===== config.mk =====
export PLATFORM = asap7
export DESIGN_NAME = blood_abnormality_monitor_flat
export DESIGN_NICKNAME = d
export VERILOG_FILES = /design/src/rtl/blood_abnormality_monitor_if.sv /design/src/rtl/blood_abnormality_monitor.sv /design/src/flat_wrapper.sv
export SDC_FILE = /design/constraint.sdc
export NUM_CORES = 1
export LEC_CHECK = 0
export ABC_AREA = 1
export BUFFER_PORTS_ARGS = -buffer_cell BUFx2_ASAP7_75t_R
export CAP_MARGIN = 20
export CORE_MARGIN = 1
export CORE_UTILIZATION = 30
export CORNER = TC
export CTS_CLUSTER_DIAMETER = 15
export DETAILED_ROUTE_END_ITERATION = 12
export SLEW_MARGIN = 25
export SYNTH_ARGS = -nofsm -noshare
export SYNTH_HDL_FRONTEND = slang
export SYNTH_SLANG_ARGS = --single-unit

===== constraint.sdc =====
# times in ps, capacitances in fF
create_clock -name clk -period 490 [get_ports clk]
set_clock_uncertainty 20 [all_clocks]
set_input_delay 73.5 -clock clk [delete_from_list [all_inputs] [get_ports clk]]
set_output_delay 73.5 -clock clk [all_outputs]
set_load 0.5 [all_outputs]

===== src/rtl/blood_abnormality_monitor_if.sv =====
// Sample/result bundle between the acquisition front end and the abnormality monitor.
// master drives samples and clears; slave is the monitor producing results and alarms.
interface blood_abnormality_monitor_if #(
    parameter int NUM_CH = 4,
    parameter int CH_W   = 2,
    parameter int PH_W   = 4,
    parameter int TYPE_W = 3
);
    logic              sampleValid;
    logic [CH_W-1:0]   sampleChannel;
    logic [PH_W-1:0]   bloodPH;
    logic [TYPE_W-1:0] bloodType;
    logic [NUM_CH-1:0] clearAlarm;
    logic              resultValid;
    logic              sampleAbnormal;
    logic              channelError;
    logic [NUM_CH-1:0] typeMismatch;
    logic [NUM_CH-1:0] bloodAbnormality;

    modport master (
        output sampleValid, sampleChannel, bloodPH, bloodType, clearAlarm,
        input  resultValid, sampleAbnormal, channelError, typeMismatch, bloodAbnormality
    );

    modport slave (
        input  sampleValid, sampleChannel, bloodPH, bloodType, clearAlarm,
        output resultValid, sampleAbnormal, channelError, typeMismatch, bloodAbnormality
    );
endinterface


===== src/rtl/blood_abnormality_monitor.sv =====
// Multi-channel blood monitor: latches each channel's blood type, flags type changes and
// raises a sticky alarm after PERSIST consecutive out-of-window pH samples.
module blood_abnormality_monitor #(
    parameter int NUM_CH  = 4,
    parameter int CH_W    = 2,
    parameter int PH_W    = 4,
    parameter int TYPE_W  = 3,
    parameter int PH_LOW  = 7,
    parameter int PH_HIGH = 8,
    parameter int PERSIST = 3
) (
    input  logic clk,
    input  logic rst,
    blood_abnormality_monitor_if.slave bus
);
    localparam int CW = $clog2(PERSIST + 1);

    typedef enum logic [1:0] {IDLE, MONITOR, ALARM} state_e;

    logic ch_ok;
    logic abn;
    logic rv_q, abn_q, cerr_q;

    assign ch_ok = {1'b0, bus.sampleChannel} < (CH_W+1)'(NUM_CH);
    assign abn   = (bus.bloodPH < PH_W'(PH_LOW)) || (bus.bloodPH > PH_W'(PH_HIGH));

    always_ff @(posedge clk) begin
        if (rst) begin
            rv_q   <= 1'b0;
            abn_q  <= 1'b0;
            cerr_q <= 1'b0;
        end else begin
            rv_q   <= bus.sampleValid && ch_ok;
            abn_q  <= bus.sampleValid && ch_ok && abn;
            cerr_q <= bus.sampleValid && !ch_ok;
        end
    end

    assign bus.resultValid    = rv_q;
    assign bus.sampleAbnormal = abn_q;
    assign bus.channelError   = cerr_q;

    for (genvar c = 0; c < NUM_CH; c++) begin : g_ch
        state_e            state_q, state_d;
        logic [CW-1:0]     cnt_q, cnt_d, cnt_inc;
        logic [TYPE_W-1:0] type_q, type_d;
        logic              alarm_q, alarm_d;
        logic              mism_q, mism_d;
        logic              hit;

        assign hit     = bus.sampleValid && (bus.sampleChannel == CH_W'(c));
        assign cnt_inc = (cnt_q == CW'(PERSIST)) ? cnt_q : cnt_q + CW'(1);

        always_ff @(posedge clk) begin
            if (rst) begin
                state_q <= IDLE;
                cnt_q   <= '0;
                type_q  <= '0;
                alarm_q <= 1'b0;
                mism_q  <= 1'b0;
            end else begin
                state_q <= state_d;
                cnt_q   <= cnt_d;
                type_q  <= type_d;
                alarm_q <= alarm_d;
                mism_q  <= mism_d;
            end
        end

        always_comb begin
            state_d = state_q;
            cnt_d   = cnt_q;
            type_d  = type_q;
            alarm_d = alarm_q;
            mism_d  = mism_q;
            // A clear beats a same-cycle sample to this channel.
            if (bus.clearAlarm[c]) begin
                state_d = IDLE;
                cnt_d   = '0;
                alarm_d = 1'b0;
                mism_d  = 1'b0;
            end else if (hit) begin
                case (state_q)
                    IDLE: begin
                        type_d  = bus.bloodType;
                        cnt_d   = abn ? CW'(1) : '0;
                        state_d = MONITOR;
                        if (abn && PERSIST == 1) begin
                            alarm_d = 1'b1;
                            state_d = ALARM;
                        end
                    end
                    MONITOR: begin
                        if (bus.bloodType != type_q) begin
                            mism_d = 1'b1;
                        end else if (abn) begin
                            cnt_d = cnt_inc;
                            if (cnt_inc == CW'(PERSIST)) begin
                                alarm_d = 1'b1;
                                state_d = ALARM;
                            end
                        end else begin
                            cnt_d = '0;
                        end
                    end
                    ALARM: begin
                        // Alarm is held; the run length keeps tracking for visibility.
                        if (bus.bloodType != type_q) mism_d = 1'b1;
                        else                          cnt_d  = abn ? cnt_inc : '0;
                    end
                    default: state_d = IDLE;
                endcase
            end
        end

        assign bus.typeMismatch[c]     = mism_q;
        assign bus.bloodAbnormality[c] = alarm_q;
    end
endmodule

===== src/flat_wrapper.sv =====
// flat-port wrapper written by rule: the top's interface ports become plain ports
module blood_abnormality_monitor_flat 
#(
    parameter int NUM_CH  = 4,
    parameter int CH_W    = 2,
    parameter int PH_W    = 4,
    parameter int TYPE_W  = 3,
    parameter int PH_LOW  = 7,
    parameter int PH_HIGH = 8,
    parameter int PERSIST = 3
)
  (clk, rst, bus_sampleValid, bus_sampleChannel, bus_bloodPH, bus_bloodType, bus_clearAlarm, bus_resultValid, bus_sampleAbnormal, bus_channelError, bus_typeMismatch, bus_bloodAbnormality);
  blood_abnormality_monitor_if #(.NUM_CH(NUM_CH), .CH_W(CH_W), .PH_W(PH_W), .TYPE_W(TYPE_W)) bus_i ();
  input  logic clk;
  input  logic rst;
  input wire logic [$bits(bus_i.sampleValid)-1:0] bus_sampleValid;
  input wire logic [$bits(bus_i.sampleChannel)-1:0] bus_sampleChannel;
  input wire logic [$bits(bus_i.bloodPH)-1:0] bus_bloodPH;
  input wire logic [$bits(bus_i.bloodType)-1:0] bus_bloodType;
  input wire logic [$bits(bus_i.clearAlarm)-1:0] bus_clearAlarm;
  output wire logic [$bits(bus_i.resultValid)-1:0] bus_resultValid;
  output wire logic [$bits(bus_i.sampleAbnormal)-1:0] bus_sampleAbnormal;
  output wire logic [$bits(bus_i.channelError)-1:0] bus_channelError;
  output wire logic [$bits(bus_i.typeMismatch)-1:0] bus_typeMismatch;
  output wire logic [$bits(bus_i.bloodAbnormality)-1:0] bus_bloodAbnormality;
  assign bus_i.sampleValid = bus_sampleValid;
  assign bus_i.sampleChannel = bus_sampleChannel;
  assign bus_i.bloodPH = bus_bloodPH;
  assign bus_i.bloodType = bus_bloodType;
  assign bus_i.clearAlarm = bus_clearAlarm;
  assign bus_resultValid = bus_i.resultValid;
  assign bus_sampleAbnormal = bus_i.sampleAbnormal;
  assign bus_channelError = bus_i.channelError;
  assign bus_typeMismatch = bus_i.typeMismatch;
  assign bus_bloodAbnormality = bus_i.bloodAbnormality;
  blood_abnormality_monitor #(.NUM_CH(NUM_CH), .CH_W(CH_W), .PH_W(PH_W), .TYPE_W(TYPE_W), .PH_LOW(PH_LOW), .PH_HIGH(PH_HIGH), .PERSIST(PERSIST)) u_core (.clk(clk), .rst(rst), .bus(bus_i));
endmodule

Word-level counts from Yosys, hierarchy flattened:

Index checks and enable logic that the tools add are counted.

* bits in registers: 38
* input port bits: 16
* output and inout port bits: 11
* logic and storage cells: 155

* $add $sub $neg: 4
* order comparisons: 2
* eq/ne operators: 39
* multiplexer cells: 33
* bitwise gates (word level): 12
* reductions and logical operators: 43

Operator list (number)
* 2-to-1 mux 2 bit: 24
* AND reduction 5 bit: 8
* AND reduction 3 bit: 12
* equality test 2 bit, second input constant: 14
* case mux 2 bit (3 select lines): 4
* inequality test 2 x 1 -> 1 bit, second input constant: 8
* inequality test 2 bit, second input constant: 8
* case mux 2 bit (2 select lines): 4
* OR reduction 2 bit: 8
* inequality test 3 bit: 4
* inverter 1 bit: 12
* equality test 2 x 1 -> 1 bit, second input constant: 5
* zero test 2 bit: 5
* adder 2 x 1 -> 2 bit, second input constant: 4
* nonzero test 2 bit: 4
* logical AND 1 bit: 5
* > comparator 4 bit, second input constant: 1
* < comparator 4 x 3 -> 1 bit, second input constant: 1
* logical OR 1 bit: 1
* 2-to-1 mux 1 bit: 1

Logic depth before layout (Yosys ltp):

Gate-level depths: netlist (run 1).

* depth in word-level cells: 7
* depth in mapped cells: 8

Worst setup path before layout (run 1):

No wires, ideal clock.

* path type: input-to-reg
* start: in bus_bloodType[1]
* end: reg u_core.g_ch[0].cnt_q[0]
* library setup time: 21.6 ps
* arrival time: 205.2 ps
* required time: 448.4 ps
* setup slack: 243.2 ps
* stages on the path: 6
* path buffers: 1
* path through: BUFx4f XOR2x2 NAND3x1 AOI21x1 NAND3x1 AOI21x1

* word-level cells in the longest chain between the ends: 3

Ends and longest elaborated chain
* start: declaration: line flat_wrapper.sv:19 `input wire logic [$bits(bus_i.bloodType)-1:0] bus_bloodType;`
* inequality test 3 bit: line blood_abnormality_monitor.sv:94, blood_abnormality_monitor.sv:108
* inequality test 2 bit (no line)
* AND reduction 3 bit (no line)
* end signal: assignment: line blood_abnormality_monitor.sv:63 `cnt_q <= cnt_d;`
* end: declaration: line blood_abnormality_monitor.sv:45 `logic [CW-1:0] cnt_q, cnt_d, cnt_inc;`

Every way passes these cells.
A chain may end at the register's enable or synchronous reset.

Final worst setup path (run 1):

* start: reg u_core.g_ch[2].alarm_q
* end: out bus_bloodAbnormality[2]

RTL lines
* start: declaration: line blood_abnormality_monitor.sv:47 `logic alarm_q, alarm_d;`
* start signal: assignment: line blood_abnormality_monitor.sv:65 `alarm_q <= alarm_d;`
* end: declaration: line flat_wrapper.sv:25 `output wire logic [$bits(bus_i.bloodAbnormality)-1:0] bus_bloodAbnormality;`

No word-level cell between the ends.

==> metrics, run 1 <==
leakage=0.0322 uW; Cell Rows=41; io pins=27; CTS resizes=0; Netlist cell types=26; vias in the first global route=2263; Combinational Power Share=17.1%; clock sinks=38; Fin. Hold Viols=0; Slowest Stage Delay on Critical Path=60 ps; post-route ant nets=0; 1st-iter DRT viols=8; syn nets=325; Die Y=13.2 um; worst hold path class=input pin to register; worst-path cell chain=INVx1 > BUFx2; Synth top cells by count=INVx1, DFFHQNx1, AOI21x1, NOR2x1, OAI21x1; # setup viols final=0; Switching Power=50.1 uW; CP arrival=147 ps; Clk pwr share=30.0%; CTS H-Tree Depth=2; Rel. slew slack=74.6%; power density cells=4380 nW/um2; Synth top area share=29.3%; adder-cell share of the synthesized area=0%; vias per inst=5.75; Antenna Cells=0; global-route usage over all layers=4.33%; status=completed; CTS tree=built; xor and xnor area share after synthesis=11.9%; Critical Path Slowest Stage Cell=DFFHQNx1; first-pass iteration count of the detailed router=3; TritonCTS Buffers=5; Final Critical Period=241 ps; ys async rst share=0%; first-pass GRT wire length=995 um; maxcap violations=0; Worst Path Required=397 ps; Reg power frac=52.9%; drt total wl=572 um; synthesized area=37.8 um2; Worst-Skew Late Latency=56 ps; Yosys reg bits=38; CTS clk-pin slew, worst paths=24 ps; fin. max-slew vios=0; most frequent cell after synthesis=INVx1; critical path's top delay family=flip-flops; Setup crit end kind=output pin; Fmax=4150 MHz; Avg WL per Cell=1.40 um; Synth area leader=DFFHQNx1; die area=175 um2; Simple-Gate Fraction of Synth Area=22.9%; post-route cell area=41.2 um2; Yosys warnings=1; number of post-CTS setup repair buffers=0; critical path launch point type=register; Net Sw Frac=27.8%; top cells by area, synth=DFFHQNx1, AOI21x1, OAI21x1; Final TNS setup=0 ps; cell area after placement=40.5 um2; Mapped Cells=309; core footprint=124 um2; layout cell share with drive strength beyond 1=23.9%; largest fanout on the critical path=2; Placer Congestion=0.531; Root Driver=BUFx4; syn avg cell area=0.122 um2; port buffer count=25; worst path buffer plus inverter count=2; Clock Path Buffers=2; Worst Tran Pin Value=81.4 ps; chip width=13.2 um; final worst-path cycle share=49.1%; largest net degree at the start of global routing=18; DP HPWL=470 um; total number of vias=2348; Starting Density=30.5%; GRT overflow=0; fin nets=341; Internal=130 uW; DR DRC count=0; Primary FF master, synth=DFFHQNx1; largest family of logic cells by synthesized area=compound AO/OA/AOI/OAI gates; unrepaired setup endpoints after global routing=false; sequential share of the synthesized area=29.3%; Setup CP Type=register to output pin; fraction of the mapped netlist area in compound gates=24.5%; area delta synth->final=9.11%; VDD IR-drop max=0.00149 V; hold buffer count at cts=0
[layout by cell type, fill, tap and decap left out, types with 5 or more instances in the layout]
cell | netlist | layout
DFFHQNx1 | 38 | 38
AOI21x1 | 37 | 37
XNOR2x2 | 15 | 15
XOR2x2 | 12 | 12
NOR2x1 | 30 | 30
NAND3x1 | 16 | 16
INVx1 | 61 | 61
AO21x1 | 16 | 16
AND3x1 | 11 | 11
AND2x2 | 5 | 5
BUFx4 | 0 | 5
OAI21x1 | 23 | 23
BUFx2 | 11 | 27
NAND2x1 | 8 | 8
[worst paths after layout]
path	from	end	slack, ps	cells after the start
setup / recovery	u_core.g_ch[2].alarm_q	bus_bloodAbnormality[2]	249	2
hold / removal	bus_sampleValid	u_core.bus.resultValid	20	3
setup reg to reg	u_core.g_ch[3].state_q[0]	u_core.g_ch[3].state_q[1]	251	6
hold reg to reg	u_core.g_ch[0].alarm_q	u_core.g_ch[0].alarm_q	33	1
[power groups by stage]
stage | logic (uW) | clock network, uW | registers, uW
6_report | 30.8 | 54.1 | 95.4
5_1_grt | 32.6 | 58.6 | 95.6
4_1_cts | 31.1 | 56.1 | 95.5
3_5_place_dp | 31.0 | 0 | 99.4
3_3_place_gp | 30.9 | 0 | 99.3
2_1_floorplan | 27.8 | 0 | 99.1
[sequential cells by signal, indices dropped and copies added (netlist names)]
name and count:
u_core.g_ch.type_q 12, u_core.bus.resultValid 1, u_core.g_ch.cnt_q 8, u_core.bus.sampleAbnormal 1, u_core.g_ch.alarm_q 4, u_core.g_ch.mism_q 4, u_core.g_ch.state_q 8
[logic make-up after synthesis]
kind of cell / count (synthesis)
simple gates: 80
xor+xnor: 28
other cells: 1
flops: 38
compound gates: 84
buf+inv: 78
[per-stage QoR]
stage | power [uW] | std cells | hold WS [ps] | util (%) | worst slack, ps
after detailed placement | 130 | 400 | 33.8 | 32.7 | 197
after CTS | 183 | 408 | 18.9 | 33.3 | 247
final | 180 | 408 | 20.2 | 33.3 | 249
after global placement | 130 | 400 | 33.4 | 32.7 | 199
after floorplan | 127 | 309 | 31.9 | - | 243
after global routing | 187 | 408 | 20.1 | 33.3 | 241
[metal layers]
layer  routed length, um  GRT usage [%]
M6                     0              0
M7                     0              0
M3                   262           8.13
M2                   254           10.1
M4                    40           1.65
M5                    14           1.34
[worst register-to-register path, stage by stage (launching register included)]
cell,delay [ps]
DFFHQNx1,74
XNOR2x2,47
INVx1,20
OAI21x1,19
INVx1,21
OAI21x1,13
AOI21x1,13
[layout make-up]
cell class | instances | area (um2)
fillers | 578 | 82.5
multi-input cells | 192 | 22.4
flip-flops and latches | 38 | 11.1
inverters | 62 | 2.73
well taps | 82 | 2.39
repair buffers | 25 | 1.82
clock buffers | 7 | 0.656
clock inverters | 1 | 0.0729
tie cells | 1 | 0.0437
Power figures use the tool's default switching activity.
==> run 2: changes to the inputs <==
ABC_AREA = 0   (was 1)
clock period = 245 ps   (was 490 ps; I/O delays follow)
==> metrics, run 2 <==
status=finished with violations; failing checks=negative setup slack; Placer Congestion=0.527; Setup crit end kind=register; worst-path cell chain=XOR2x1 > AND3x4 > BUFx3 > AND2x2 > AOI211x1 > OA211x2; Clk pwr share=25.9%; GRT overflow=0; DP Cell Count=352; final std cells w/o fill=368; Cell Rows=37; Combinational Power Share=17.3%; total number of vias=2190; Mapped Cells=248; fill count=491; largest family of logic cells by synthesized area=simple AND/OR/NAND/NOR gates; Worst Path Required=265 ps; unrepaired setup endpoints after global routing=true; Root Driver=BUFx2; power density cells=8800 nW/um2; global-route usage over all layers=4.73%; commonest non-fill, non-tap cell in the layout=DFFHQNx1; number of flip-flops under the largest register name=12; sequential share of the synthesized area=34.6%; syn nets=264; synthesized area=32.0 um2; worst hold path class=input pin to register; Worst Tran Pin Value=78.6 ps; maxcap violations=0; VDD IR-drop max=0.00267 V; CTS H-Tree Depth=2; Rel. slew slack=75.4%; area delta synth->final=18.5%; Clock Path Buffers=2; commonest non-fill, non-tap cells in the layout=DFFHQNx1, BUFx2, INVx1; DP Worst Slack=-15.3 ps; TritonCTS Buffers=5; Internal=245 uW; Primary FF master, synth=DFFHQNx1; DR DRC count=0; Synth top area share=34.6%; top cells by area, synth=DFFHQNx1, OA211x2, NAND2x1; layout cell share with drive strength beyond 1=44.9%; core footprint=102 um2; Worst-Skew Late Latency=52 ps; Fmax=4080 MHz; fin. max-slew vios=0; most frequent cell after synthesis=DFFHQNx1; Simple-Gate Fraction of Synth Area=25.5%; Starting Density=31.2%; xor and xnor area share after synthesis=8.88%; Yosys reg bits=38; critical path's top delay family=flip-flops; Setup CP Type=register to register; Biggest register=u_core.g_ch.type_q; largest fanout on the critical path=3; ys async rst share=0%; Reg power frac=56.8%; 1st-iter DRT viols=58; CTS clk-pin slew, worst paths=33 ps; io pins=27; vias in the first global route=2026; Slowest Stage Delay on Critical Path=71 ps; Synth top cells by count=DFFHQNx1, INVx1, NAND2x1, OA211x2; largest net degree at the start of global routing=14; Switching Power=88.5 uW; port buffer count=25; CP arrival=265 ps; post-route ant nets=0; M2 wire length=258 um; critical path launch point type=register; clock sinks=38; # setup viols final=1; Yosys warnings=1; Fin. Hold Viols=0; Synth area leader=DFFHQNx1; Critical Path Slowest Stage Cell=DFFHQNx1; M3 wire length=264 um; fraction of the mapped netlist area in compound gates=19.1%; Final TNS setup=-0.207 ps; Final Util=37.0%; Top Registers=u_core.g_ch.type_q x12, u_core.g_ch.cnt_q x8, u_core.g_ch.state_q x8; syn avg cell area=0.129 um2; first-pass GRT wire length=933 um; Netlist cell types=32; leakage=0.0349 uW; CTS tree=built; first-pass iteration count of the detailed router=4; die area=152 um2; Antenna Cells=0; vias per inst=5.95; WL M4=41 um; Die Y=12.3 um; adder-cell share of the synthesized area=2.46%; DP HPWL=443 um; Power, Total=334 uW; chip width=12.3 um; Avg WL per Cell=1.57 um; flop2flop setup slack=-0.2 ps; drt total wl=579 um; worst setup margin=-0.207 ps; Final Critical Period=245 ps; final worst-path cycle share=100%; fin nets=310; Net Sw Frac=26.5%; worst path buffer plus inverter count=1
==> run 2: changes by cell type after synthesis, moves of 12 or more <==
cell	before	now
OA21x2	4	16
NOR2x1	30	9
OA211x2	4	17
AO21x1	16	4
NAND3x1	16	4
OAI21x1	23	1
AOI21x1	37	11
INVx1	61	31
XNOR2x2	15	3
NAND2x1	8	20
==> run 2: worst reg2reg max path, delay by kind of cell, from the launching register on <==
family | cells | stage delay, ps
buffers and inverters | 1 | 19
AO/OA/AOI/OAI | 2 | 41
XOR/XNOR | 1 | 35
flip-flops | 1 | 71
AND/OR/NAND/NOR | 2 | 48
==> run 2: worst paths after layout <==
check	cells past startpoint	to	start
max	6	u_core.g_ch[2].cnt_q[1]	u_core.g_ch[2].type_q[2]
min	3	u_core.g_ch[3].mism_q	rst
max reg2reg	6	u_core.g_ch[2].cnt_q[1]	u_core.g_ch[2].type_q[2]
min reg2reg	1	u_core.g_ch[0].alarm_q	u_core.g_ch[0].alarm_q
==> run 2: kinds of logic (layout without fill, tap and decap cells) <==
family / after synthesis / count (layout)
other cells: 1 / 1
simple gates: 83 / 83
compound gates: 53 / 53
fa+ha+maj: 6 / 6
buf+inv: 50 / 96
flops: 38 / 38
xor+xnor: 17 / 17
==> run 2: layout make-up <==
type                       count  area (um2)  area share (%)
multi-input combinational    159        18.1            47.8
inverter                      31        1.36            3.57
sequential                    38        11.1            29.2
tap                           74        2.16            5.69
timing repair buffer          58        4.65            12.3
clock buffer                   7       0.510            1.35
tie                            1      0.0437           0.115
==> run 2: power by group through the flow <==
stage | Clock [uW] | Sequential, uW | Combinational (uW)
3_5_place_dp | 0 | 198 | 53.8
4_1_cts | 88.4 | 190 | 56.0
6_report | 86.4 | 190 | 57.9
2_1_floorplan | 0 | 198 | 40.1
5_1_grt | 92.9 | 190 | 60.7
3_3_place_gp | 0 | 198 | 53.6
==> run 2: timing repair <==
| item | 4_1_cts | 5_1_grt |
|---|---|---|
| pin swaps | 5 | 11 |
| hold endpoints to repair | 17 | 0 |
| hold buffers | 4 | 0 |
| resized for setup | 2 | 1 |
| setup buffers | 1 | 5 |
| endpoints found under the setup margin | 2 | 11 |
==> run 2: metrics by stage <==
stage          cell area, um2  hold slack, ps
2_1_floorplan            32.0            24.6
3_3_place_gp             36.5            33.1
3_5_place_dp             36.5            33.6
4_1_cts                  37.4            3.57
5_1_grt                  37.9            1.30
6_report                 37.9            3.05
==> run 2: routing by layer <==
layer	GRT usage, %	up-vias	share of wire, %
M1	-	915	-
M2	11.6	1179	45
M3	8.89	80	46
M4	1.67	16	7.1
M5	0.984	0	2.4
M6	0	0	0
M7	0	-	0
==> run 3: changes to the inputs <==
PLACE_DENSITY = 0.55   (was default)
==> metrics, run 3 (synthesis results as in run 2) <==
status=finished with violations; failing checks=negative setup slack; die area=152 um2; worst hold slack=2.21 ps; VDD IR-drop max=0.00245 V; clock sinks=38; Die Y=12.3 um; area delta synth->final=17.8%; post-route ant nets=0; Setup crit end kind=register; io pins=27; WL M4=38 um; vias per inst=5.99; Avg WL per Cell=1.58 um; Rel. slew slack=77.0%; final worst-path cycle share=102%; M3 wire length=254 um; Root Driver=BUFx2; flop2flop setup slack=-4 ps; TritonCTS Buffers=5; DR DRC count=0; Worst Tran Pin Value=73.7 ps; layout cell share with drive strength beyond 1=44.3%; Starting Density=31.2%; commonest non-fill, non-tap cells in the layout=DFFHQNx1, BUFx2, INVx1; number of flip-flops under the largest register name=12; Setup CP Type=register to register; CP arrival=271 ps; global-route usage over all layers=4.89%; CTS clk-pin slew, worst paths=35 ps; critical path launch point type=register; CTS H-Tree Depth=2; CTS tree=built; drt total wl=578 um; Fmax=4020 MHz; unrepaired setup endpoints after global routing=true; Clock Path Buffers=2; port buffer count=25; Top Registers=u_core.g_ch.type_q x12, u_core.g_ch.cnt_q x8, u_core.g_ch.state_q x8; Fin. Hold Viols=0; chip width=12.3 um; fin nets=308; fin. max-slew vios=0; worst setup margin=-3.77 ps; vias in the first global route=2085; GRT overflow=0; total number of vias=2186; Antenna Cells=0; commonest non-fill, non-tap cell in the layout=DFFHQNx1; core footprint=102 um2; 1st-iter DRT viols=58; first-pass iteration count of the detailed router=2; largest net degree at the start of global routing=14; largest fanout on the critical path=4; worst hold path class=input pin to register; # setup viols final=1; Placer Congestion=0.515; power density cells=8820 nW/um2; Worst Path Required=267 ps; Cell Rows=37; leakage=0.0347 uW; Biggest register=u_core.g_ch.type_q; first-pass GRT wire length=959 um; DP HPWL=437 um; Top Layer Used=M5; Worst-Skew Late Latency=53 ps; maxcap violations=0; Final Critical Period=249 ps; M2 wire length=270 um; Power, Total=332 uW
## run 3: report_power, final
group | leakage [uW] | switching (uW) | internal (uW)
Clock | 0.000477 | 58.1 | 28.4
Combinational | 0.0259 | 27.8 | 28.5
Sequential | 0.00837 | 2.86 | 187
Total | 0.0347 | 88.7 | 244
## run 3: path summary, 6_finish.rpt
| kind | startpoint | to | cells past startpoint |
|---|---|---|---|
| max | u_core.g_ch[2].type_q[2] | u_core.g_ch[2].cnt_q[0] | 5 |
| min | rst | u_core.g_ch[3].mism_q | 3 |
| max reg2reg | u_core.g_ch[2].type_q[2] | u_core.g_ch[2].cnt_q[0] | 5 |
| min reg2reg | u_core.g_ch[3].mism_q | u_core.g_ch[3].mism_q | 1 |
## run 3: worst max-delay path: stages, from the launching register on
cell and delay [ps]:
DFFHQNx1 73, XOR2x1 28, AND3x2 36, MAJx2 29
AND4x1 31, OA21x2 21
## run 3: final cells by class
class	count	area (um2)
Tie cell	1	0.0437
Multi-Input combinational cell	159	18.0
Tap cell	74	2.16
Fill cell	516	64.8
Clock buffer	6	0.481
Inverter	31	1.36
Timing Repair Buffer	56	4.53
Sequential cell	38	11.1
## run 3: timing repair
item | in CTS | in global routing
resized for setup | 1 | 1
setup buffers | 0 | 4
endpoints found under the hold margin | 17 | 0
hold buffers | 4 | 0
pin swaps | 0 | 4
setup endpoints to repair | 4 | 10
## run 3: through the flow
stage          setup TNS [ps]  worst slack, ps  instances  util (%)  cell area [um2]
2_1_floorplan               0             1.22        248         -             32.0
3_3_place_gp             -161            -13.8        351      35.6             36.5
3_5_place_dp             -175            -15.0        351      35.6             36.5
4_1_cts                 -3.81            -3.35        361      36.3             37.2
5_1_grt                 -24.6            -8.21        365      36.8             37.7
6_report                -3.77            -3.77        365      36.8             37.7
## run 3: layer usage
metal	GRT usage, %	vias up
M1	-	909
M2	12.4	1178
M3	8.72	81
M4	1.61	18
M5	1.28	0
M6	0	0
M7	0	-
